This design was run with modified .lib files in place of the original ASAP7 PDK's. Gate delays, capacitances and power were changed (see the excerpt below), so these are not the results of the original ASAP7. The PDK's .lef, .gds and wire RC files are unchanged.

## src/rtl/matmul_seq_ctrl.sv

```systemverilog
// matmul_seq_ctrl: host-side job sequencer for the 3x3 4-bit matmul engine.
// Checks dims, clears the bank, streams W then X, waits for unload, reports.
//
// Ports:
//   clk, rst_n           clock, async active-low reset
//   start                job request (sampled in IDLE only)
//   row_w/col_w/row_x/col_x  matrix dimensions (2 bits each)
//   s_valid/s_data/s_ready   host element stream (valid/ready)
//   mem_data/mem_we      registered element write to bank
//   mem_clear            bank clear strobe
//   mem_dims             latched {row_w,col_w,row_x,col_x}
//   unload_done          bank unload complete
//   busy/done/err        status: not-idle, job-done pulse, sticky error
//
// Optional: define MATMUL_SEQ_CTRL_TIMEOUT_EN to add a COMPUTE watchdog
// that aborts the job after TIMEOUT cycles without unload_done.

module matmul_seq_ctrl #(
    parameter int DATA_W  = 4,
    parameter int CNT_W   = 4,
    parameter int TIMEOUT = 15
) (
    input  logic              clk,
    input  logic              rst_n,
    input  logic              start,
    input  logic [1:0]        row_w,
    input  logic [1:0]        col_w,
    input  logic [1:0]        row_x,
    input  logic [1:0]        col_x,
    input  logic              s_valid,
    input  logic [DATA_W-1:0] s_data,
    output logic              s_ready,
    output logic [DATA_W-1:0] mem_data,
    output logic              mem_we,
    output logic              mem_clear,
    output logic [7:0]        mem_dims,
    input  logic              unload_done,
    output logic              busy,
    output logic              done,
    output logic              err
);

    typedef enum logic [2:0] {
        S_IDLE,
        S_CHECK,
        S_CLEAR,
        S_LOAD_W,
        S_LOAD_X,
        S_COMPUTE,
        S_DONE
    } state_t;

    state_t            r_state;
    state_t            w_next;

    logic [7:0]        r_dims;
    logic              r_err;
    logic [CNT_W-1:0]  r_cnt;
    logic [DATA_W-1:0] r_mem_data;
    logic              r_mem_we;

    logic              w_ready;
    logic              w_xfer;
    logic              w_bad;
    logic              w_last;
    logic              w_timeout;
    logic [CNT_W-1:0]  w_nw;
    logic [CNT_W-1:0]  w_nx;

    assign w_ready = (r_state == S_LOAD_W) || (r_state == S_LOAD_X);
    assign w_xfer  = s_valid && w_ready;

    assign w_bad = (r_dims[7:6] == 2'd0) || (r_dims[5:4] == 2'd0) ||
                   (r_dims[3:2] == 2'd0) || (r_dims[1:0] == 2'd0) ||
                   (r_dims[5:4] != r_dims[3:2]);

    // Beat counts; operands are 2-bit so the product never exceeds 9.
    assign w_nw = CNT_W'(r_dims[7:6]) * CNT_W'(r_dims[5:4]);
    assign w_nx = CNT_W'(r_dims[3:2]) * CNT_W'(r_dims[1:0]);

    // Counter counts down to 1; the beat taken at 1 is the last one.
    assign w_last = (r_cnt == CNT_W'(1));

`ifdef MATMUL_SEQ_CTRL_TIMEOUT_EN
    localparam int TC_W = $clog2(TIMEOUT + 1);

    logic [TC_W-1:0] r_tcnt;

    // r_tcnt equals the number of COMPUTE cycles already elapsed.
    assign w_timeout = (r_state == S_COMPUTE) && !unload_done &&
                       (r_tcnt == TC_W'(TIMEOUT - 1));

    always_ff @(posedge clk or negedge rst_n) begin
        if (!rst_n) begin
            r_tcnt <= '0;
        end else if (r_state != S_COMPUTE) begin
            r_tcnt <= '0;
        end else begin
            r_tcnt <= r_tcnt + TC_W'(1);
        end
    end
`else
    assign w_timeout = 1'b0;
`endif

    // State register
    always_ff @(posedge clk or negedge rst_n) begin
        if (!rst_n) begin
            r_state <= S_IDLE;
        end else begin
            r_state <= w_next;
        end
    end

    // Next-state logic
    always_comb begin
        w_next = r_state;
        case (r_state)
            S_IDLE: begin
                if (start) begin
                    w_next = S_CHECK;
                end
            end
            S_CHECK: begin
                w_next = w_bad ? S_IDLE : S_CLEAR;
            end
            S_CLEAR: begin
                w_next = S_LOAD_W;
            end
            S_LOAD_W: begin
                if (w_xfer && w_last) begin
                    w_next = S_LOAD_X;
                end
            end
            S_LOAD_X: begin
                if (w_xfer && w_last) begin
                    w_next = S_COMPUTE;
                end
            end
            S_COMPUTE: begin
                if (unload_done) begin
                    w_next = S_DONE;
                end else if (w_timeout) begin
                    w_next = S_IDLE;
                end
            end
            S_DONE: begin
                w_next = S_IDLE;
            end
            default: begin
                w_next = S_IDLE;
            end
        endcase
    end

    // Output logic
    always_comb begin
        s_ready   = 1'b0;
        mem_clear = 1'b0;
        busy      = 1'b0;
        done      = 1'b0;
        s_ready   = w_ready;
        mem_clear = (r_state == S_CLEAR) || w_timeout;
        busy      = (r_state != S_IDLE);
        done      = (r_state == S_DONE);
    end

    // Datapath: dims latch, error flag, beat counter, bank write port
    always_ff @(posedge clk or negedge rst_n) begin
        if (!rst_n) begin
            r_dims     <= '0;
            r_err      <= 1'b0;
            r_cnt      <= '0;
            r_mem_data <= '0;
            r_mem_we   <= 1'b0;
        end else begin
            r_mem_we <= w_xfer;
            if (w_xfer) begin
                r_mem_data <= s_data;
            end
            if (r_state == S_IDLE && start) begin
                r_dims <= {row_w, col_w, row_x, col_x};
                r_err  <= 1'b0;
            end
            if (r_state == S_CHECK && w_bad) begin
                r_err <= 1'b1;
            end
            if (w_timeout && !unload_done) begin
                r_err <= 1'b1;
            end
            if (r_state == S_CLEAR) begin
                r_cnt <= w_nw;
            end else if (w_xfer) begin
                if (r_state == S_LOAD_W && w_last) begin
                    r_cnt <= w_nx;
                end else begin
                    r_cnt <= r_cnt - CNT_W'(1);
                end
            end
        end
    end

    assign mem_data = r_mem_data;
    assign mem_we   = r_mem_we;
    assign mem_dims = r_dims;
    assign err      = r_err;

endmodule
```

## config.mk

```make
export PLATFORM = asap7
export DESIGN_NAME = matmul_seq_ctrl
export DESIGN_NICKNAME = d
export VERILOG_FILES = /design/src/rtl/matmul_seq_ctrl.sv
export SDC_FILE = /design/constraint.sdc
export NUM_CORES = 1
export LEC_CHECK = 0
export BUFFER_PORTS_ARGS = -buffer_cell BUFx2_ASAP7_75t_R
export CAP_MARGIN = 20
export CORE_ASPECT_RATIO = 0.6
export CORE_MARGIN = 1
export CORE_UTILIZATION = 49
export CORNER = TC
export DETAILED_ROUTE_END_ITERATION = 10
export GPL_ROUTABILITY_DRIVEN = 0
export HOLD_SLACK_MARGIN = 8.0
export PLACE_DENSITY_LB_ADDON = 0.12
export RECOVER_POWER = 100
export SLEW_MARGIN = 25
export SYNTH_ARGS = -nofsm -noshare
export SYNTH_HDL_FRONTEND = slang
export SYNTH_SLANG_ARGS = --single-unit
export TC_NLDM_LIB_FILES = /design/modified/asap7sc7p5t_AO_RVT_TT_nldm_211120.lib /design/modified/asap7sc7p5t_INVBUF_RVT_TT_nldm_220122.lib /design/modified/asap7sc7p5t_OA_RVT_TT_nldm_211120.lib /design/modified/asap7sc7p5t_SIMPLE_RVT_TT_nldm_211120.lib /design/modified/asap7sc7p5t_SEQ_RVT_TT_nldm_220123.lib
```

## constraint.sdc

```tcl
# times in ps, capacitances in fF
create_clock -name clk -period 185 [get_ports clk]
set_input_delay 18.5 -clock clk [delete_from_list [all_inputs] [get_ports clk]]
set_output_delay 18.5 -clock clk [all_outputs]
set_load 1 [all_outputs]
```

## asap7_excerpts/config.mk

```make
# From asap7/config.mk (excerpt)
# A value set with ?= is a default, which the design's own settings replace.
export DONT_USE_CELLS          = *x1p*_ASAP7* *xp*_ASAP7*
export DONT_USE_CELLS          += SDF* ICG*
export MIN_ROUTING_LAYER       ?= M2
export MIN_CLK_ROUTING_LAYER   ?= M4
export MAX_ROUTING_LAYER       ?= M7
```

## asap7_excerpts/tech.lef

```lef
# From asap7/lef/asap7_tech_1x_201209.lef (excerpt)
LAYER M1
  TYPE ROUTING ;
  DIRECTION VERTICAL ;
  PITCH 0.036 ;
  WIDTH 0.018 ;
END M1
LAYER M2
  TYPE ROUTING ;
  DIRECTION HORIZONTAL ;
  WIDTH 0.018 ;
  PITCH 0.045 0.036 ;
END M2
LAYER M3
  TYPE ROUTING ;
  DIRECTION VERTICAL ;
  PITCH 0.036 ;
  WIDTH 0.018 ;
END M3
LAYER M4
  TYPE ROUTING ;
  DIRECTION HORIZONTAL ;
  PITCH 0.048 ;
  WIDTH 0.024 ;
END M4
LAYER M5
  TYPE ROUTING ;
  DIRECTION VERTICAL ;
  PITCH 0.048 ;
  WIDTH 0.024 ;
END M5
LAYER M6
  TYPE ROUTING ;
  DIRECTION HORIZONTAL ;
  PITCH 0.064 ;
  WIDTH 0.032 ;
END M6
LAYER M7
  TYPE ROUTING ;
  DIRECTION VERTICAL ;
  PITCH 0.064 ;
  WIDTH 0.032 ;
  TYPE ROUTING ;
  DIRECTION VERTICAL ;
END M7
# From asap7/lef/asap7sc7p5t_28_R_1x_220121a.lef (excerpt)
SITE asap7sc7p5t
  CLASS CORE ;
  SIZE 0.054 BY 0.270 ;
END asap7sc7p5t
```

## asap7_excerpts/setRC.tcl

```tcl
# From asap7/setRC.tcl (excerpt)
# Resistance in kohm and capacitance in fF, per um of wire. Final timing uses extracted values instead.
set_layer_rc -layer M2 -resistance 4.62311E-02 -capacitance 1.84542E-01
set_layer_rc -layer M3 -resistance 3.63251E-02 -capacitance 1.53955E-01
set_layer_rc -layer M4 -resistance 2.03083E-02 -capacitance 1.89434E-01
set_layer_rc -layer M5 -resistance 1.93005E-02 -capacitance 1.71593E-01
set_layer_rc -layer M6 -resistance 1.18619E-02 -capacitance 1.76146E-01
set_layer_rc -layer M7 -resistance 1.25311E-02 -capacitance 1.47030E-01
set_wire_rc -signal -resistance 3.23151E-02 -capacitance 1.73323E-01
set_wire_rc -clock -resistance 5.13971E-02 -capacitance 1.44549E-01
```

## asap7_excerpts/modified/cells.lib

```liberty
/* modified .lib: these are not the original PDK's values */
/* Excerpt of the modified library that the flow read. It holds, for a selection of cell families,
   the type with the most instances after synthesis of the first run. It also covers part of the
   worst setup path after synthesis of the first run. Delay tables are given for some arcs of that
   path, cut to the rows and columns near its slews and loads. Where several tables fit an arc's
   edges, the slowest sets its delay; tables that set no delay on this path are left out. The other
   tables are samples, cut to their first index points. All files have the units and conditions of
   the first. Other cells, attributes and tables are omitted. */
/* /design/modified/asap7sc7p5t_AO_RVT_TT_nldm_211120.lib (modified) */
library (asap7sc7p5t_AO_RVT_TT_nldm_211120) {
  delay_model : table_lookup;
  capacitive_load_unit (1,ff);
  leakage_power_unit : "1pW";
  time_unit : "1ps";
  voltage_unit : "1V";
  nom_voltage : 0.7;
  lu_table_template (delay_template_7x7_x1) {
    variable_1 : input_net_transition;
    variable_2 : total_output_net_capacitance;
  }
  power_lut_template (power_template_7x7_x1) {
    variable_1 : input_transition_time;
    variable_2 : total_output_net_capacitance;
  }
  cell (AO21x1_ASAP7_75t_R) {
    area : 0.08748;
    leakage_power () {
      value : 106.773;
    }
    pin (Y) {
      direction : output;
      function : "(A1 * A2) + (B)";
      timing () {
        related_pin : "A1";
        timing_sense : positive_unate;
        timing_type : combinational;
        cell_rise (delay_template_7x7_x1) {
          index_1 ("5, 10");
          index_2 ("0.72, 1.44, 2.88");
          values ( \
            "18.3431, 21.9433, 28.4854", \
            "19.5619, 23.1604, 29.6965" \
          );
        }
      }
      internal_power () {
        related_pin : "B";
        when : "(!A1 * !A2)";
        rise_power (power_template_7x7_x1) {
          index_1 ("5, 10");
          index_2 ("0.72, 1.44");
          values ( \
            "0.149587, 0.155586", \
            "0.14343, 0.149091" \
          );
        }
      }
    }
    pin (A1) {
      direction : input;
      capacitance : 0.4337;
      rise_capacitance : 0.4337;
      fall_capacitance : 0.427034;
    }
    pin (A2) {
      direction : input;
      capacitance : 0.444616;
      rise_capacitance : 0.444616;
      fall_capacitance : 0.444296;
    }
    pin (B) {
      direction : input;
      capacitance : 0.445175;
      rise_capacitance : 0.440318;
      fall_capacitance : 0.445175;
    }
  }
}
/* /design/modified/asap7sc7p5t_INVBUF_RVT_TT_nldm_220122.lib (modified) */
library (asap7sc7p5t_INVBUF_RVT_TT_nldm_211120) {
  lu_table_template (delay_template_7x7_x1) {
    variable_1 : input_net_transition;
    variable_2 : total_output_net_capacitance;
  }
  cell (BUFx6f_ASAP7_75t_R) {
    area : 0.1458;
    leakage_power () {
      value : 253.749;
    }
    pin (Y) {
      direction : output;
      function : "A";
      timing () {
        related_pin : "A";
        timing_sense : positive_unate;
        timing_type : combinational;
        cell_rise (delay_template_7x7_x1) {
          index_1 ("5, 10, 20");
          index_2 ("5.76, 11.52");
          values ( \
            "13.0039, 16.2358", \
            "14.3157, 17.5522", \
            "16.8205, 20.0436" \
          );
        }
      }
    }
    pin (A) {
      direction : input;
      capacitance : 1.1307;
      rise_capacitance : 1.12959;
      fall_capacitance : 1.1307;
    }
  }
  cell (INVx1_ASAP7_75t_R) {
    area : 0.04374;
    leakage_power () {
      value : 47.5777;
    }
    pin (Y) {
      direction : output;
      function : "!A";
    }
    pin (A) {
      direction : input;
      capacitance : 0.421551;
      rise_capacitance : 0.421551;
      fall_capacitance : 0.42136;
    }
  }
  cell (INVx5_ASAP7_75t_R) {
    area : 0.10206;
    pin (Y) {
      direction : output;
      function : "!A";
      timing () {
        related_pin : "A";
        timing_sense : negative_unate;
        timing_type : combinational;
        cell_fall (delay_template_7x7_x1) {
          index_1 ("5, 10, 20");
          index_2 ("2.88, 5.76");
          values ( \
            "6.64036, 9.04351", \
            "8.50853, 11.1284", \
            "11.0689, 14.6429" \
          );
        }
      }
    }
    pin (A) {
      direction : input;
      capacitance : 1.97709;
      rise_capacitance : 1.97673;
      fall_capacitance : 1.97709;
    }
  }
}
/* /design/modified/asap7sc7p5t_OA_RVT_TT_nldm_211120.lib (modified) */
library (asap7sc7p5t_OA_RVT_TT_nldm_211120) {
  lu_table_template (delay_template_7x7_x1) {
    variable_1 : input_net_transition;
    variable_2 : total_output_net_capacitance;
  }
  cell (OA211x2_ASAP7_75t_R) {
    area : 0.11664;
    leakage_power () {
      value : 98.2365;
    }
    pin (Y) {
      direction : output;
      function : "(A1 * B * C) + (A2 * B * C)";
      timing () {
        related_pin : "C";
        timing_sense : positive_unate;
        timing_type : combinational;
        when : "(A1 * A2 * B)";
        cell_fall (delay_template_7x7_x1) {
          index_1 ("5, 10");
          index_2 ("1.44, 2.88");
          values ( \
            "32.195, 35.7228", \
            "33.6237, 37.172" \
          );
        }
      }
    }
    pin (A1) {
      direction : input;
      capacitance : 0.361188;
      rise_capacitance : 0.357511;
      fall_capacitance : 0.361188;
    }
    pin (A2) {
      direction : input;
      capacitance : 0.382512;
      rise_capacitance : 0.382322;
      fall_capacitance : 0.382512;
    }
    pin (B) {
      direction : input;
      capacitance : 0.291421;
      rise_capacitance : 0.291421;
      fall_capacitance : 0.286786;
    }
    pin (C) {
      direction : input;
      capacitance : 0.299296;
      rise_capacitance : 0.299296;
      fall_capacitance : 0.292933;
    }
  }
}
/* /design/modified/asap7sc7p5t_SIMPLE_RVT_TT_nldm_211120.lib (modified) */
library (asap7sc7p5t_SIMPLE_RVT_TT_nldm_211120) {
  lu_table_template (delay_template_7x7_x1) {
    variable_1 : input_net_transition;
    variable_2 : total_output_net_capacitance;
  }
  power_lut_template (power_template_7x7_x1) {
    variable_1 : input_transition_time;
    variable_2 : total_output_net_capacitance;
  }
  cell (AND3x1_ASAP7_75t_R) {
    area : 0.08748;
    leakage_power () {
      value : 52.3952;
    }
    pin (Y) {
      direction : output;
      function : "(A * B * C)";
      internal_power () {
        related_pin : "C";
        rise_power (power_template_7x7_x1) {
          index_1 ("5, 10, 20");
          index_2 ("0.72, 1.44, 2.88");
          values ( \
            "0.0903808, 0.0943234, 0.0985609", \
            "0.0874087, 0.0911706, 0.0954335", \
            "0.0830271, 0.0864402, 0.0885578" \
          );
        }
      }
    }
    pin (A) {
      direction : input;
      capacitance : 0.572062;
      rise_capacitance : 0.571429;
      fall_capacitance : 0.572062;
    }
    pin (B) {
      direction : input;
      capacitance : 0.536425;
      rise_capacitance : 0.536425;
      fall_capacitance : 0.524868;
    }
    pin (C) {
      direction : input;
      capacitance : 0.535721;
      rise_capacitance : 0.535721;
      fall_capacitance : 0.523099;
    }
  }
  cell (AND4x2_ASAP7_75t_R) {
    area : 0.11664;
    pin (Y) {
      direction : output;
      function : "(A * B * C * D)";
      timing () {
        related_pin : "C";
        timing_sense : positive_unate;
        timing_type : combinational;
        cell_fall (delay_template_7x7_x1) {
          index_1 ("5, 10");
          index_2 ("1.44, 2.88");
          values ( \
            "11.6517, 13.5831", \
            "12.7549, 14.6857" \
          );
        }
      }
    }
    pin (A) {
      direction : input;
      capacitance : 0.576279;
      rise_capacitance : 0.57534;
      fall_capacitance : 0.576279;
    }
    pin (B) {
      direction : input;
      capacitance : 0.53462;
      rise_capacitance : 0.53462;
      fall_capacitance : 0.524015;
    }
    pin (C) {
      direction : input;
      capacitance : 0.532223;
      rise_capacitance : 0.532223;
      fall_capacitance : 0.520341;
    }
    pin (D) {
      direction : input;
      capacitance : 0.548842;
      rise_capacitance : 0.548842;
      fall_capacitance : 0.536534;
    }
  }
  cell (NAND2x1_ASAP7_75t_R) {
    area : 0.08748;
    leakage_power () {
      value : 75.7255;
    }
    pin (Y) {
      direction : output;
      function : "(!A) + (!B)";
      timing () {
        related_pin : "A";
        timing_sense : negative_unate;
        timing_type : combinational;
        cell_rise (delay_template_7x7_x1) {
          index_1 ("5, 10");
          index_2 ("0.72, 1.44");
          values ( \
            "9.6507, 12.4074", \
            "11.246, 14.0932" \
          );
        }
      }
    }
    pin (A) {
      direction : input;
      capacitance : 0.910968;
      rise_capacitance : 0.910968;
      fall_capacitance : 0.877653;
    }
    pin (B) {
      direction : input;
      capacitance : 0.911105;
      rise_capacitance : 0.909736;
      fall_capacitance : 0.911105;
    }
  }
  cell (NOR2x1_ASAP7_75t_R) {
    area : 0.08748;
    leakage_power () {
      value : 83.7041;
    }
    pin (Y) {
      direction : output;
      function : "(!A * !B)";
      timing () {
        related_pin : "A";
        timing_sense : negative_unate;
        timing_type : combinational;
        cell_rise (delay_template_7x7_x1) {
          index_1 ("5, 10, 20");
          index_2 ("0.72, 1.44, 2.88");
          values ( \
            "6.36236, 8.28569, 12.0747", \
            "7.39311, 9.33163, 13.1403", \
            "9.02966, 11.1867, 15.0158" \
          );
        }
      }
    }
    pin (A) {
      direction : input;
      capacitance : 0.901224;
      rise_capacitance : 0.867369;
      fall_capacitance : 0.901224;
    }
    pin (B) {
      direction : input;
      capacitance : 0.915462;
      rise_capacitance : 0.915462;
      fall_capacitance : 0.913239;
    }
  }
  cell (OR3x1_ASAP7_75t_R) {
    area : 0.08748;
    leakage_power () {
      value : 62.2355;
    }
    pin (Y) {
      direction : output;
      function : "(A) + (B) + (C)";
      timing () {
        related_pin : "C";
        timing_sense : positive_unate;
        timing_type : combinational;
        cell_fall (delay_template_7x7_x1) {
          index_1 ("5, 10");
          index_2 ("0.72, 1.44");
          values ( \
            "26.0034, 29.3282", \
            "27.0388, 30.3838" \
          );
        }
      }
    }
    pin (A) {
      direction : input;
      capacitance : 0.532358;
      rise_capacitance : 0.532358;
      fall_capacitance : 0.530471;
    }
    pin (B) {
      direction : input;
      capacitance : 0.497756;
      rise_capacitance : 0.487569;
      fall_capacitance : 0.497756;
    }
    pin (C) {
      direction : input;
      capacitance : 0.498013;
      rise_capacitance : 0.486876;
      fall_capacitance : 0.498013;
    }
  }
  cell (TIEHIx1_ASAP7_75t_R) {
    area : 0.04374;
    leakage_power () {
      value : 0.596246;
    }
    pin (H) {
      direction : output;
      function : "1";
    }
  }
  cell (XNOR2x2_ASAP7_75t_R) {
    area : 0.16038;
    leakage_power () {
      value : 238.902;
    }
    pin (Y) {
      direction : output;
      function : "(A * B) + (!A * !B)";
      timing () {
        related_pin : "A";
        timing_sense : positive_unate;
        timing_type : combinational;
        when : "B";
        cell_rise (delay_template_7x7_x1) {
          index_1 ("5, 10, 20");
          index_2 ("1.44, 2.88");
          values ( \
            "21.8972, 25.5927", \
            "23.0518, 26.7467", \
            "25.2998, 28.9825" \
          );
        }
      }
    }
    pin (A) {
      direction : input;
      capacitance : 0.719765;
      rise_capacitance : 0.716611;
      fall_capacitance : 0.719765;
    }
    pin (B) {
      direction : input;
      capacitance : 0.695858;
      rise_capacitance : 0.695858;
      fall_capacitance : 0.61847;
    }
  }
}
/* /design/modified/asap7sc7p5t_SEQ_RVT_TT_nldm_220123.lib (modified) */
library (asap7sc7p5t_SEQ_RVT_TT_nldm_220123) {
  lu_table_template (delay_template_7x7) {
    variable_1 : input_net_transition;
    variable_2 : total_output_net_capacitance;
  }
  power_lut_template (passive_power_template_7x1) {
    variable_1 : input_transition_time;
  }
  cell (DFFASRHQNx1_ASAP7_75t_R) {
    area : 0.37908;
    leakage_power () {
      value : 184.675;
    }
    pin (QN) {
      direction : output;
      function : "IQN";
      timing () {
        related_pin : "CLK";
        timing_sense : non_unate;
        timing_type : rising_edge;
        cell_rise (delay_template_7x7) {
          index_1 ("5, 10, 20");
          index_2 ("0.72, 1.44, 2.88");
          values ( \
            "41.5417, 45.7428, 52.6513", \
            "42.9387, 47.1384, 54.0516", \
            "45.6565, 49.8703, 56.7761" \
          );
        }
      }
    }
    pin (CLK) {
      direction : input;
      capacitance : 0.388835;
      rise_capacitance : 0.388835;
      fall_capacitance : 0.387321;
      internal_power () {
        when : "(!D * !RESETN * !SETN * !QN)";
        rise_power (passive_power_template_7x1) {
          index_1 ("5, 10");
          values ( \
            "0.37382, 0.369751" \
          );
        }
      }
    }
    pin (D) {
      direction : input;
      capacitance : 0.47181;
      rise_capacitance : 0.47181;
      fall_capacitance : 0.469354;
    }
    pin (RESETN) {
      direction : input;
      capacitance : 0.621424;
      rise_capacitance : 0.621424;
      fall_capacitance : 0.619352;
    }
    pin (SETN) {
      direction : input;
      capacitance : 0.906738;
      rise_capacitance : 0.904882;
      fall_capacitance : 0.906738;
    }
    ff (IQN,IQNN) {
      clear : "!SETN";
      clocked_on : "CLK";
      next_state : "!D";
      preset : "!RESETN";
    }
  }
}
```

Results with the modified .lib:
# Word level (Yosys, flattened, before mapping)
# Index checks and enable logic that the tools add are counted.
[word_totals]
ff_bits = 21
in_bits = 17
[classes]
n_addsub = 1
multipliers = 2
n_eq_ne = 12
n_mux = 11
n_reduce_logical = 19
[op_table]
columns = ["op", "count"]
rows = [
  ["one-hot mux 3 bit (6 select lines)", 1],
  ["two-way mux 3 bit", 4],
  ["two-way mux 4 bit", 3],
  ["equality test 3 bit (second input constant)", 3],
  ["logical NOT 2 bit", 4],
  ["multiplier 2 x 2 -> 4 bit", 2],
  ["equality test 3 x 2 -> 1 bit (second input constant)", 2],
  ["logical AND 1 bit", 5],
  ["logical OR 1 bit", 5],
  ["equality test 4 x 1 -> 1 bit (second input constant)", 1],
  ["!= test 2 x 1 -> 1 bit (second input constant)", 2],
  ["!= test 2 bit (second input constant)", 2],
  ["AND reduction 4 bit", 1],
  ["nonzero test 2 bit", 2],
  ["subtractor 4 x 1 -> 4 bit (second input constant)", 1],
  ["equality test 3 x 1 -> 1 bit (second input constant)", 1],
  ["logical NOT 3 bit", 1],
  ["nonzero test 3 bit", 1],
  ["two-way mux 1 bit", 2],
  ["two-way mux 2 bit", 1],
  ["!= test 2 bit", 1],
]

# Logic depth before layout (Yosys ltp)
# Gate-level depths: netlist of the first run.
[depth]
depth_word = 7
depth_mapped = 8
ltp_nobuf = 5

# Least setup slack after synthesis of the first run
# No wires, ideal clock.
[synth_timing]
path_type = "register -> register"
start = "register r_state[1]"
end = "register r_cnt[3]"
arrival_ps = 185.5
required_ps = 179.3
slack_ps = -6.2
path_stages_with_launch = 9
n_path_buf = 3
path_cell_list = "DFFASRHQNx1 > BUFx6f > INVx5 > AND4x2 > OR2x2 > BUFx6f > OR3x1 > OA211x2 > BUFx6f"
[synth_via]
elab_chain_len = 5
elab_cells_between_ends = 10
cone_classes = "eq/ne (3); mux (3); reduce/logical (4)"
[synth_lines]
columns = ["item", "line", "source"]
rows = [
  ["start, declared", "53", "state_t r_state;"],
  ["start signal, assigned", "111", "r_state <= w_next;"],
  ["equality test 3 x 2 -> 1 bit", "70, 194", ""],
  ["logical AND 1 bit", "194", "if (r_state == S_LOAD_W && w_last) begin"],
  ["two-way mux 4 bit", "194", ""],
  ["two-way mux 4 bit", "193", "end else if (w_xfer) begin"],
  ["two-way mux 4 bit", "191", "if (r_state == S_CLEAR) begin"],
  ["end signal, assigned", "192", "r_cnt <= w_nw;"],
  ["end signal, assigned", "195", "r_cnt <= w_nx;"],
  ["end signal, assigned", "197", "r_cnt <= r_cnt - CNT_W'(1);"],
  ["end, declared", "58", "logic [CNT_W-1:0] r_cnt;"],
]
# Several ways; a longest one is shown, not always the timed one. The select of a mux whose other input is x is not followed.
# A chain may end at the register's enable or synchronous reset.

# Worst setup path in the final report of the first run
[layout_timing]
start = "register r_dims[4] (netlist: mem_dims[4])"
end = "register r_err (netlist: err)"
[layout_via]
elab_chain_len = 7
elab_cells_between_ends = 9
cone_classes = "eq/ne (1); mux (1); reduce/logical (7)"
[layout_lines]
columns = ["item", "line", "source"]
rows = [
  ["start, declared", "56", "logic [7:0] r_dims;"],
  ["start signal, assigned", "182", "r_dims <= {row_w, col_w, row_x, col_x};"],
  ["logical NOT 2 bit", "73", "assign w_bad = (r_dims[7:6] == 2'd0) || (r_dims[5:4] == 2'd0) ||"],
  ["logical OR 1 bit (2 in series)", "73", ""],
  ["logical OR 1 bit", "74", "(r_dims[3:2] == 2'd0) || (r_dims[1:0] == 2'd0) ||"],
  ["logical OR 1 bit *", "74", ""],
  ["logical AND 1 bit *", "185", "if (r_state == S_CHECK && w_bad) begin"],
  ["two-way mux 1 bit / nonzero test 2 bit (equally long branches)", "n/a", ""],
  ["end signal, assigned", "183", "r_err <= 1'b0;"],
  ["end signal, assigned", "186", "r_err <= 1'b1;"],
  ["end signal, assigned", "189", "r_err <= 1'b1;"],
  ["end, declared", "57", "logic r_err;"],
]
# Every way passes the cells marked *; elsewhere a longest branch is shown, timed or not.

# Cells and area after synthesis of the first run, for the excerpt's cell types
[synth_cells_by_type]
columns = ["cell", "count", "total_area_um2"]
rows = [
  ["INVx1", 22, 0.962],
  ["DFFASRHQNx1", 21, 7.961],
  ["AO21x1", 19, 1.662],
  ["AND3x1", 16, 1.400],
  ["OA211x2", 8, 0.933],
  ["NAND2x1", 8, 0.700],
  ["NOR2x1", 5, 0.437],
  ["BUFx6f", 4, 0.583],
  ["OR3x1", 3, 0.262],
  ["XNOR2x2", 2, 0.321],
  ["AND4x2", 2, 0.233],
  ["INVx5", 1, 0.102],
  ["TIEHIx1", 1, 0.044],
  ["types not in the excerpt (17)", 31, 3.412],
  ["all cells", 143, 19.012],
]

# Worst setup path after synthesis of the first run, arc by arc
# No wires, ideal clock.
[synth_launch]
path_type = "register -> register"
launch_clock_arrival_ps = 0.0
[synth_path_arcs]
columns = ["cell", "arc", "edges", "input_transition_ps", "fanout", "load_cap_fF", "arc_delay_ps"]
rows = [
  ["DFFASRHQNx1", "CLK->QN", "rise->rise", 0.0, 1, 1.13, 42.5],
  ["BUFx6f", "A->Y", "rise->rise", 18.8, 9, 6.52, 16.9],
  ["INVx5", "A->Y", "rise->fall", 10.6, 6, 2.69, 8.5],
  ["AND4x2", "C->Y", "fall->fall", 8.2, 2, 1.61, 12.6],
  ["OR2x2", "A->Y", "fall->fall", 6.4, 1, 1.13, 21.3],
  ["BUFx6f", "A->Y", "fall->fall", 9.5, 6, 4.04, 14.0],
  ["OR3x1", "C->Y", "fall->fall", 7.1, 1, 0.29, 24.5],
  ["OA211x2", "C->Y", "fall->fall", 8.4, 1, 1.13, 32.4],
  ["BUFx6f", "A->Y", "fall->fall", 12.6, 1, 0.47, 12.7],
]
[synth_path_end]
arrival_ps = 185.5
required_ps = 179.3
slack_ps = -6.2

Results with the modified .lib:
==> results.yml, run 1 <==
floorplan:
  die_h_um: 6.825
  core_um2: 36.68
  start_util_pct: 51.83
  die_w_um: 10.04
  rows: 17
  die_area_um2: 68.53
  io-pin-count: 35
placed_design:
  hpwlAfterDp_um: 319.2
  port_buffers: 34
  dp_cells: 239
route:
  ant_nets: 0
  drc: 0
  wirelength_um: 425
  post_drt_wl_per_cell_um: 1.604
  first_iter_violations: 25
  viasPerCell: 6.140
  dr.pass1.iters: 2
  via_count: 1627
worst_setup_path:
  start_kind: "flop"
  critPathCaptureType: "flop"
  reg2reg_to: "err$_DFFE_PN0P_"
  crit_path_max_fanout: 6
  crit_end: "err$_DFFE_PN0P_"
  timing.rr.start: "mem_dims[4]$_DFFE_PN0P_"
  r2r_slack_ps: 1
  worstSetupPathType: "reg2reg"
  worstPathRequired_ps: 207
  cp-startpoint: "mem_dims[4]$_DFFE_PN0P_"
  reg2regPathDepth: 5
  cp.arrival_ps: 206
logic_synthesis:
  ys_warn_count: 1
  seq_area_frac_synth_pct: 41.87
  ys_ff_latch: 21
  avgSynthCellArea_um2: 0.1330
  synthFlopType: "DFFASRHQNx1"
  synth-async-reset-ratio_pct: 100.0
  yosysUniqueCellTypes: 30
  netlist_area_um2: 19.01
  synthCells: 143
timing:
  rsz0062_at_grt: "yes"
  slew_headroom_pct: 81.25
  min_period_over_period_pct: 99.28
  max_slew.worst_pin.slew_ps: 60.00
  skew_ps: 3.218
  drv_slew: 0
  fmax_mhz: 5445
  min_period_ps: 183.7
  final_hold_viol_count: 0
  setup_viol: 0
cts:
  h-tree-depth: 1
  cts_tree: "built"
  clockRootBuffer: "BUFx2"
  clk_pin_slew_worst_paths_ps: 25
  insertion_delay_ps: 35
  cts_buffers: 3
  clk_path_buf_depth: 2
  cts_sinks: 21
power_and_ir_drop:
  p_leak_uw: 0.01429
  ir_worst_vdd_v: 0.008774
  finalPower_uw: 980.4
  power_density_nw_per_um2: 36620
finish:
  fillers: 206
  final_cell_count_no_fill: 265
  layout.nets: 249
  layout.cells.most_common_list: "BUFx2, INVx1, BUFx3"
  syn_to_final_growth_pct: 40.80
  drive_gt1_share_pct: 45.89
  mostFrequentLayoutCell: "BUFx2"
  diodes: 0
global_route:
  grt-ovfl-total: 0
  grt_max_degree: 22
  grt_pass1_vias: 1515
  grt_pass1_wl_um: 674
  gr-usage-all-layers_pct: 7.863
outcome:
  status: "completed"
worst_hold_path:
  min-delay-path-class: "in2reg"
run:
  drv_cap: 0
-- where the power goes --
part | internal [uW] | total [uW] | switching, uW
combinational | 352 | 583 | 231
sequential | 304 | 343 | 39.4
clock | 18.1 | 54.8 | 36.7
-- what timing repair did --
item	4_1_cts	5_1_grt
hold buffers	9	4
gates cloned	0	1
gates resized for setup	1	11
hold endpoints to repair	28	4
pin swaps	0	1
setup buffers	3	5
setup endpoints to repair	9	12
-- logic make-up (layout without fill, tap and decap cells) --
logic type | Yosys count | in the layout | share of synthesized area (%)
buffers and inverters | 35 | 103 | 12.35
xor gates and xnor gates | 2 | 2 | 1.687
DFF | 21 | 21 | 41.87
AOI/OAI and AO/OA | 41 | 41 | 23.01
and+or+nand+nor | 43 | 43 | 20.86
other | 1 | 21 | 0.2301
-- registers in the layout, indices dropped and copies added, names as in the netlist --
signal / cells
mem_dims: 8
mem_data: 4
r_cnt: 4
r_state: 3
err: 1
mem_we: 1
-- how the worst min path moves through the flow --
stage          startpoint                 endpoint  slack (ps)  cells past startpoint
2_1_floorplan       rst_n          err$_DFFE_PN0P_           1                      0
3_3_place_gp        rst_n  mem_dims[4]$_DFFE_PN0P_          28                      1
3_5_place_dp        rst_n  mem_dims[6]$_DFFE_PN0P_          29                      1
4_1_cts          row_x[0]  mem_dims[2]$_DFFE_PN0P_           8                      3
5_1_grt         s_data[1]  mem_data[1]$_DFFE_PN0P_          10                      4
6_report        s_data[2]  mem_data[2]$_DFFE_PN0P_          10                      4
-- routing by layer --
metal	track usage, %	vias up	wire length (um)
M1	-	638	-
M2	16.76	866	163
M3	15.45	103	191
M4	3.357	20	47
M5	3.121	0	22
M6	0	0	0
M7	0	-	0
-- through the flow --
stage / util (%) / hold slack (ps) / setup slack [ps] / TNS (ps) / area [um2]
finish: 72.97 / 9.680 / 1.331 / 0 / 26.77
global route: 72.97 / 9.821 / -3.262 / -8.879 / 26.77
CTS: 68.92 / 8.320 / 0.5101 / 0 / 25.28
detailed placement: 65.54 / 28.83 / -0.6551 / -0.6551 / 24.04
global placement: 65.54 / 28.19 / 1.776 / 0 / 24.04
floorplan: - / 1.358 / -4.810 / -8.110 / 19.92
-- cells in the mapped netlist (all sizes together), types with 2 or more instances --
cell type | instances | area, um2
OAI21 | 5 | 0.5832
AO32 | 2 | 0.2333
AND3 | 16 | 1.400
AND2 | 3 | 0.2624
OA21 | 3 | 0.3062
XNOR2 | 2 | 0.3208
BUF | 10 | 1.064
OA211 | 8 | 0.9331
OR3 | 3 | 0.2624
INV | 25 | 1.283
NOR2 | 5 | 0.4374
AO21 | 19 | 1.662
DFFASRHQN | 21 | 7.961
NAND2 | 8 | 0.6998
AND4 | 4 | 0.4374
-- cell type report --
type / instances / area, um2 / share of cell area, %
clock inverters: 1 / 0.04374 / 0.1634
flip-flops and latches: 21 / 7.961 / 29.74
multi-input cells: 86 / 9.215 / 34.42
repair buffers: 74 / 6.124 / 22.88
tie cells: 21 / 0.9185 / 3.431
well taps: 34 / 0.9914 / 3.704
inverters: 25 / 1.298 / 4.847
clock buffers: 3 / 0.2187 / 0.8170
-- critical path: stages (launching register included) --
cell and delay [ps]:
DFFASRHQNx1 60, XNOR2x2 40, NAND2x1 9, AO21x1 24, AND4x1 21, AO21x1 17
(Power assumes the default switching activity.)
==> run 2: changes to the inputs <==
--- a/config.mk
+++ b/config.mk
@@ -5,15 +5,16 @@
 export SDC_FILE = /design/constraint.sdc
 export NUM_CORES = 1
 export LEC_CHECK = 0
+export ABC_AREA = 1
 export BUFFER_PORTS_ARGS = -buffer_cell BUFx2_ASAP7_75t_R
 export CAP_MARGIN = 20
 export CORE_ASPECT_RATIO = 0.6
-export CORE_MARGIN = 1
-export CORE_UTILIZATION = 49
+export CORE_MARGIN = 2.5
+export CORE_UTILIZATION = 50
 export CORNER = TC
 export DETAILED_ROUTE_END_ITERATION = 10
 export GPL_ROUTABILITY_DRIVEN = 0
-export HOLD_SLACK_MARGIN = 8.0
+export HOLD_SLACK_MARGIN = 12.0
 export PLACE_DENSITY_LB_ADDON = 0.12
 export RECOVER_POWER = 100
 export SLEW_MARGIN = 25
Results with the modified .lib:
==> run 2 against run 1 <==
Sequential cell count did not move; count of clock-buffer cells in the layout did not move; sequential power rose by 15%; wire length rose by 8.0%; clock skew fell by 0.49 ps; critical endpoint is now r_cnt[2]$_DFFE_PN0P_; largest power group unchanged.
==> results.yml, run 2 <==
logic_synthesis:
  synth_most_common_cell: "NOR2x1"
  yosysUniqueCellTypes: 27
  synth_top_area_share_pct: 35.71
  avgSynthCellArea_um2: 0.1259
  yosys.area.top_type: "DFFASRHQNx1"
  ys_warn_count: 1
  netlist_area_um2: 22.29
  yosys-top-cells-area: "DFFASRHQNx1, NOR2x1, NAND2x1"
  synthCells: 177
  synth-async-reset-ratio_pct: 100.0
  synthFlopType: "DFFASRHQNx1"
  synthTopCellsByCount: "NOR2x1, INVx1, DFFASRHQNx1"
  ys_ff_latch: 21
  seq_area_frac_synth_pct: 35.71
floorplan:
  core_um2: 41.47
  die_w_um: 13.62
  io-pin-count: 35
  die_h_um: 10.17
  die_area_um2: 138.5
  rows: 18
  start_util_pct: 53.76
timing:
  fmax_mhz: 5474
  max_slew.worst_pin.slew_ps: 65.38
  skew_ps: 2.732
  min_period_over_period_pct: 98.75
  min_period_ps: 182.7
  setup_viol: 0
  rsz0062_at_grt: "yes"
  final_hold_viol_count: 0
  slew_headroom_pct: 79.57
  drv_slew: 0
  finalSetupTns_ps: 0
cts:
  clk_path_buf_depth: 2
  insertion_delay_ps: 34
  h-tree-depth: 1
  cts_buffers: 3
  clk_pin_slew_worst_paths_ps: 25
  clockRootBuffer: "BUFx2"
  cts_sinks: 21
  cts_tree: "built"
worst_setup_path:
  start_kind: "flop"
  reg2reg_to: "r_cnt[2]$_DFFE_PN0P_"
  cp.arrival_ps: 203
  crit_path_max_fanout: 5
  worstSetupPathType: "reg2reg"
  reg2regPathDepth: 8
  r2r_slack_ps: 2
  critPathCaptureType: "flop"
  timing.rr.start: "r_state[1]$_DFFE_PN0P_"
  worstPathRequired_ps: 206
worst_hold_path:
  hold_path_end: "mem_dims[7]$_DFFE_PN0P_"
  hp-start: "row_w[1]"
  min-delay-path-class: "in2reg"
  hold_depth: 3
route:
  wirelength_um: 459
  m2_length_um: 173
  via_count: 1580
  viasPerCell: 5.467
  first_iter_violations: 25
  m3WireLength_um: 206
  m4WireLength_um: 55
  post_drt_wl_per_cell_um: 1.588
  dr.pass1.iters: 3
  ant_nets: 0
  drc: 0
finish:
  diodes: 0
  final_core_util_pct: 68.07
  fillers: 239
  layout.cells.most_common_list: "BUFx2, NOR2x1, INVx1"
  final_cell_count_no_fill: 289
  drive_gt1_share_pct: 37.94
  syn_to_final_growth_pct: 26.62
  largest_reg_flops: 8
  mostFrequentLayoutCell: "BUFx2"
  layout.nets: 271
power_and_ir_drop:
  p_sw_uw: 426.5
  combPwrFrac_pct: 58.6
  ir_worst_vdd_v: 0.009523
  p_leak_uw: 0.01429
  p_int_uw: 659.5
  seqPwrFrac_pct: 36.2
  power_density_nw_per_um2: 38480
  swShare_pct: 39.27
  pwr-share-clk_pct: 5.1
outcome:
  status: "completed"
run:
  drv_cap: 0
global_route:
  m3_usage_pct: 7.317
  grt_pass1_vias: 1477
  gr-usage-all-layers_pct: 4.035
  grt.m2_usage_pct: 8.473
  grt_pass1_wl_um: 716
  grt-ovfl-total: 0
  grt_max_degree: 22
  top_usage_layer: "M2"
  gr-usage-m4_pct: 2.902
placed_design:
  dp_cells: 261
  hpwlAfterDp_um: 363
  port_buffers: 34
## run 2: cell types whose count changed in the layout (fill, tap and decap cells not counted), sizes merged, moves of 7 or more
cell | before | now
NOR2 | 5 | 50
BUF | 77 | 65
AND3 | 16 | 5
AND2 | 3 | 11
OA211 | 8 | 0
AO21 | 19 | 12
NAND2 | 8 | 15
## run 2: cells by family (layout without fill, tap and decap cells)
group,count (synthesis),in the layout,share of synthesized area [%]
compound gates,26,26,12.30
xor+xnor,3,3,2.158
buf+inv,38,94,11.31
flops,21,21,35.71
other cells,1,21,0.1962
simple gates,88,88,38.33
## run 2: power groups by stage
| stage | Sequential, uW | Clock [uW] | Combinational [uW] |
|---|---|---|---|
| global placement | 400 | 0 | 575 |
| detailed placement | 403 | 0 | 582 |
| floorplan | 363 | 0 | 539 |
| CTS | 396 | 56.2 | 609 |
| global route | 400 | 58.9 | 673 |
| finish | 394 | 55.8 | 637 |
## run 2: per-layer routing
layer,up-vias,part of all wire (%)
M7,-,0
M6,0,0
M5,0,5.2
M4,24,12
M3,74,45
M2,820,38
M1,662,-
## run 2: repair_timing
action / 4_1_cts / 5_1_grt
setup buffers: 2 / 6
pin swaps: 3 / 9
hold buffers: 16 / 0
resized for setup: 3 / 4
endpoints found under the hold margin: 34 / 0
endpoints found under the setup margin: 1 / 6
## run 2: stage by stage
stage	power (uW)	area, um2	hold slack, ps	setup slack (ps)
3_5_place_dp	985.5	25.86	28.96	2.694
3_3_place_gp	975.8	25.86	28.80	9.407
4_1_cts	1062	27.57	13.37	0.1873
6_report	1086	28.23	13.84	2.317
5_1_grt	1132	28.23	13.15	-4.234
2_1_floorplan	902.5	23.17	1.358	18.22
## run 2: how the worst max path moves through the flow
stage | slack (ps) | end | startpoint
floorplan | 18 | r_cnt[3]$_DFFE_PN0P_ | r_state[2]$_DFFE_PN0P_
global placement | 9 | r_state[1]$_DFFE_PN0P_ | r_state[1]$_DFFE_PN0P_
detailed placement | 3 | r_state[1]$_DFFE_PN0P_ | r_state[1]$_DFFE_PN0P_
CTS | 0.2 | r_state[1]$_DFFE_PN0P_ | r_state[1]$_DFFE_PN0P_
global route | -4 | r_cnt[3]$_DFFE_PN0P_ | r_state[1]$_DFFE_PN0P_
finish | 2 | r_cnt[2]$_DFFE_PN0P_ | r_state[1]$_DFFE_PN0P_
## run 2: area by class of cell
type / count / area, um2 / share of cell area [%]
Multi-Input combinational cell: 117 / 11.82 / 41.89
Sequential cell: 21 / 7.961 / 28.20
Clock buffer: 3 / 0.2187 / 0.7748
Tap cell: 36 / 1.050 / 3.719
Timing Repair Buffer: 62 / 4.826 / 17.10
Inverter: 28 / 1.385 / 4.907
Tie cell: 21 / 0.9185 / 3.254
Clock inverter: 1 / 0.04374 / 0.1550
## run 2: critical path, cell delays in order, from the launching register on
cell and delay [ps]:
DFFASRHQNx1 53, BUFx3 21, NOR2x1 9, AND2x2 15, NOR2x2 7, BUFx6f 14
OAI21x1 23, OAI21x1 14, OAI21x1 11
==> run 3: changes to the inputs <==
--- a/config.mk
+++ b/config.mk
@@ -17,6 +17,7 @@
 export HOLD_SLACK_MARGIN = 12.0
 export PLACE_DENSITY_LB_ADDON = 0.12
 export RECOVER_POWER = 100
+export SETUP_SLACK_MARGIN = 15.0
 export SLEW_MARGIN = 25
 export SYNTH_ARGS = -nofsm -noshare
 export SYNTH_HDL_FRONTEND = slang
Results with the modified .lib:
==> run 3 against run 2 <==
The run now ends with setup timing unresolved; global-route usage up 0.18 points; register-to-register slack worse by 3 ps; cell count up 2.4%; via count up 4.7%; utilization up 1.5 points; largest cell class unchanged; largest power group unchanged.
==> results.yml, run 3 (same netlist as run 2, synthesis figures left out) <==
global_route:
  grt_pass1_vias: 1540
  grt_max_degree: 22
  grt-ovfl-total: 0
  grt_pass1_wl_um: 751
  gr-usage-all-layers_pct: 4.218
cts:
  clk_pin_slew_worst_paths_ps: 26
  cts_tree: "built"
  h-tree-depth: 1
  cts_sinks: 21
  insertion_delay_ps: 34
  clockRootBuffer: "BUFx2"
  clk_path_buf_depth: 2
  cts_buffers: 3
power_and_ir_drop:
  finalPower_uw: 1123
  swShare_pct: 38.74
  pwr-share-clk_pct: 4.9
  p_sw_uw: 434.9
  seqPwrFrac_pct: 35.3
  ir_worst_vdd_v: 0.009612
  p_leak_uw: 0.01493
  power_density_nw_per_um2: 38900
  combPwrFrac_pct: 59.7
  p_int_uw: 687.6
worst_setup_path:
  cp.arrival_ps: 209
  cp-startpoint: "r_state[0]$_DFFE_PN0P_"
  reg2regPathDepth: 9
  start_kind: "flop"
  crit_end: "r_cnt[1]$_DFFE_PN0P_"
  reg2reg_to: "r_cnt[1]$_DFFE_PN0P_"
  r2r_slack_ps: -0.3
  timing.rr.start: "r_state[0]$_DFFE_PN0P_"
  worstPathRequired_ps: 209
  worstSetupPathType: "reg2reg"
  crit_path_max_fanout: 6
  critPathCaptureType: "flop"
timing:
  fin_ws_ps: -0.2573
  min_period_over_period_pct: 100.1
  rsz0062_at_grt: "yes"
  skew_ps: 3.199
  max_slew.worst_pin.slew_ps: 65.47
  drv_slew: 0
  fmax_mhz: 5398
  setup_viol: 1
  finalSetupTns_ps: -0.2573
  slew_headroom_pct: 79.54
  final_hold_viol_count: 0
  min_period_ps: 185.3
finish:
  largest_reg_flops: 8
  fin_area_um2: 28.85
  diodes: 0
  syn_to_final_growth_pct: 29.43
  final_cell_count_no_fill: 296
  fillers: 237
  mostFrequentLayoutCell: "BUFx2"
  layout.cells.most_common_list: "BUFx2, NOR2x1, INVx1"
  layout.nets: 278
  drive_gt1_share_pct: 38.85
worst_hold_path:
  hp-start: "col_x[1]"
  min-delay-path-class: "in2reg"
placed_design:
  placed_cell_area_um2: 25.86
  dp_cells: 261
  hpwlAfterDp_um: 363
  place_ws_ps: 2.694
  port_buffers: 34
floorplan:
  die_h_um: 10.17
  rows: 18
  die_w_um: 13.62
  io-pin-count: 35
  die_area_um2: 138.5
  core_um2: 41.47
  start_util_pct: 53.76
route:
  wirelength_um: 477
  dr.pass1.iters: 2
  viasPerCell: 5.588
  ant_nets: 0
  via_count: 1654
  drc: 0
  post_drt_wl_per_cell_um: 1.611
  first_iter_violations: 29
outcome:
  violations: "setup timing"
  status: "finished, violations left"
run:
  drv_cap: 0
run 3: cell types whose count changed in the layout (fill, tap and decap cells not counted), sizes merged:
cell	change
BUF	+7
run 3: worst min-delay path by stage:
stage,endpoint,slack (ps),depth (start not counted)
floorplan,err$_DFFE_PN0P_,1,0
global placement,mem_we$_DFF_PN0_,29,1
detailed placement,r_cnt[0]$_DFFE_PN0P_,29,1
CTS,mem_dims[6]$_DFFE_PN0P_,13,3
global route,mem_dims[7]$_DFFE_PN0P_,13,3
finish,mem_dims[1]$_DFFE_PN0P_,14,3
run 3: routing by layer:
metal	wire length (um)	up-vias	global-route usage, %
M4	61	24	2.815
M1	-	676	-
M6	0	0	0
M3	218	91	7.769
M5	25	0	1.239
M2	172	863	8.880
M7	0	-	0
run 3: critical path, cell delays in order, from the launching register on:
cell         delay [ps]
DFFASRHQNx1          51
BUFx6f               17
NOR2x1                9
AND2x2               16
NOR2x2                7
BUFx6f               14
OAI21x1              23
BUFx3                19
OAI21x1               8
NOR2x1                6
run 3: cell type report:
cell class | count | area (um2) | area share [%]
multi-input combinational | 117 | 11.77 | 40.78
sequential | 21 | 7.961 | 27.59
timing repair buffer | 69 | 5.526 | 19.15
inverter | 28 | 1.371 | 4.750
tap | 36 | 1.050 | 3.638
tie | 21 | 0.9185 | 3.183
clock buffer | 3 | 0.2187 | 0.7580
clock inverter | 1 | 0.04374 | 0.1516
run 3: per-stage QoR:
step,util [%],hold WS (ps)
2_1_floorplan,-,1.358
3_3_place_gp,62.38,28.80
3_5_place_dp,62.38,28.96
4_1_cts,68.64,13.37
5_1_grt,69.59,13.15
6_report,69.59,13.82
run 3: power groups by stage:
stage               registers [uW]  clock network [uW]  logic (uW)
floorplan                      363                   0         539
global placement               400                   0         575
detailed placement             403                   0         582
CTS                            398                56.2         651
global route                   402                58.9         708
finish                         397                55.3         671
run 3: what timing repair did:
action / CTS / global route
hold buffers: 16 / 0
hold endpoints to repair: 34 / 0
pin swaps: 7 / 11
endpoints found under the setup margin: 10 / 15
setup buffers: 10 / 5
gates cloned: 0 / 0
gates resized for setup: 7 / 2
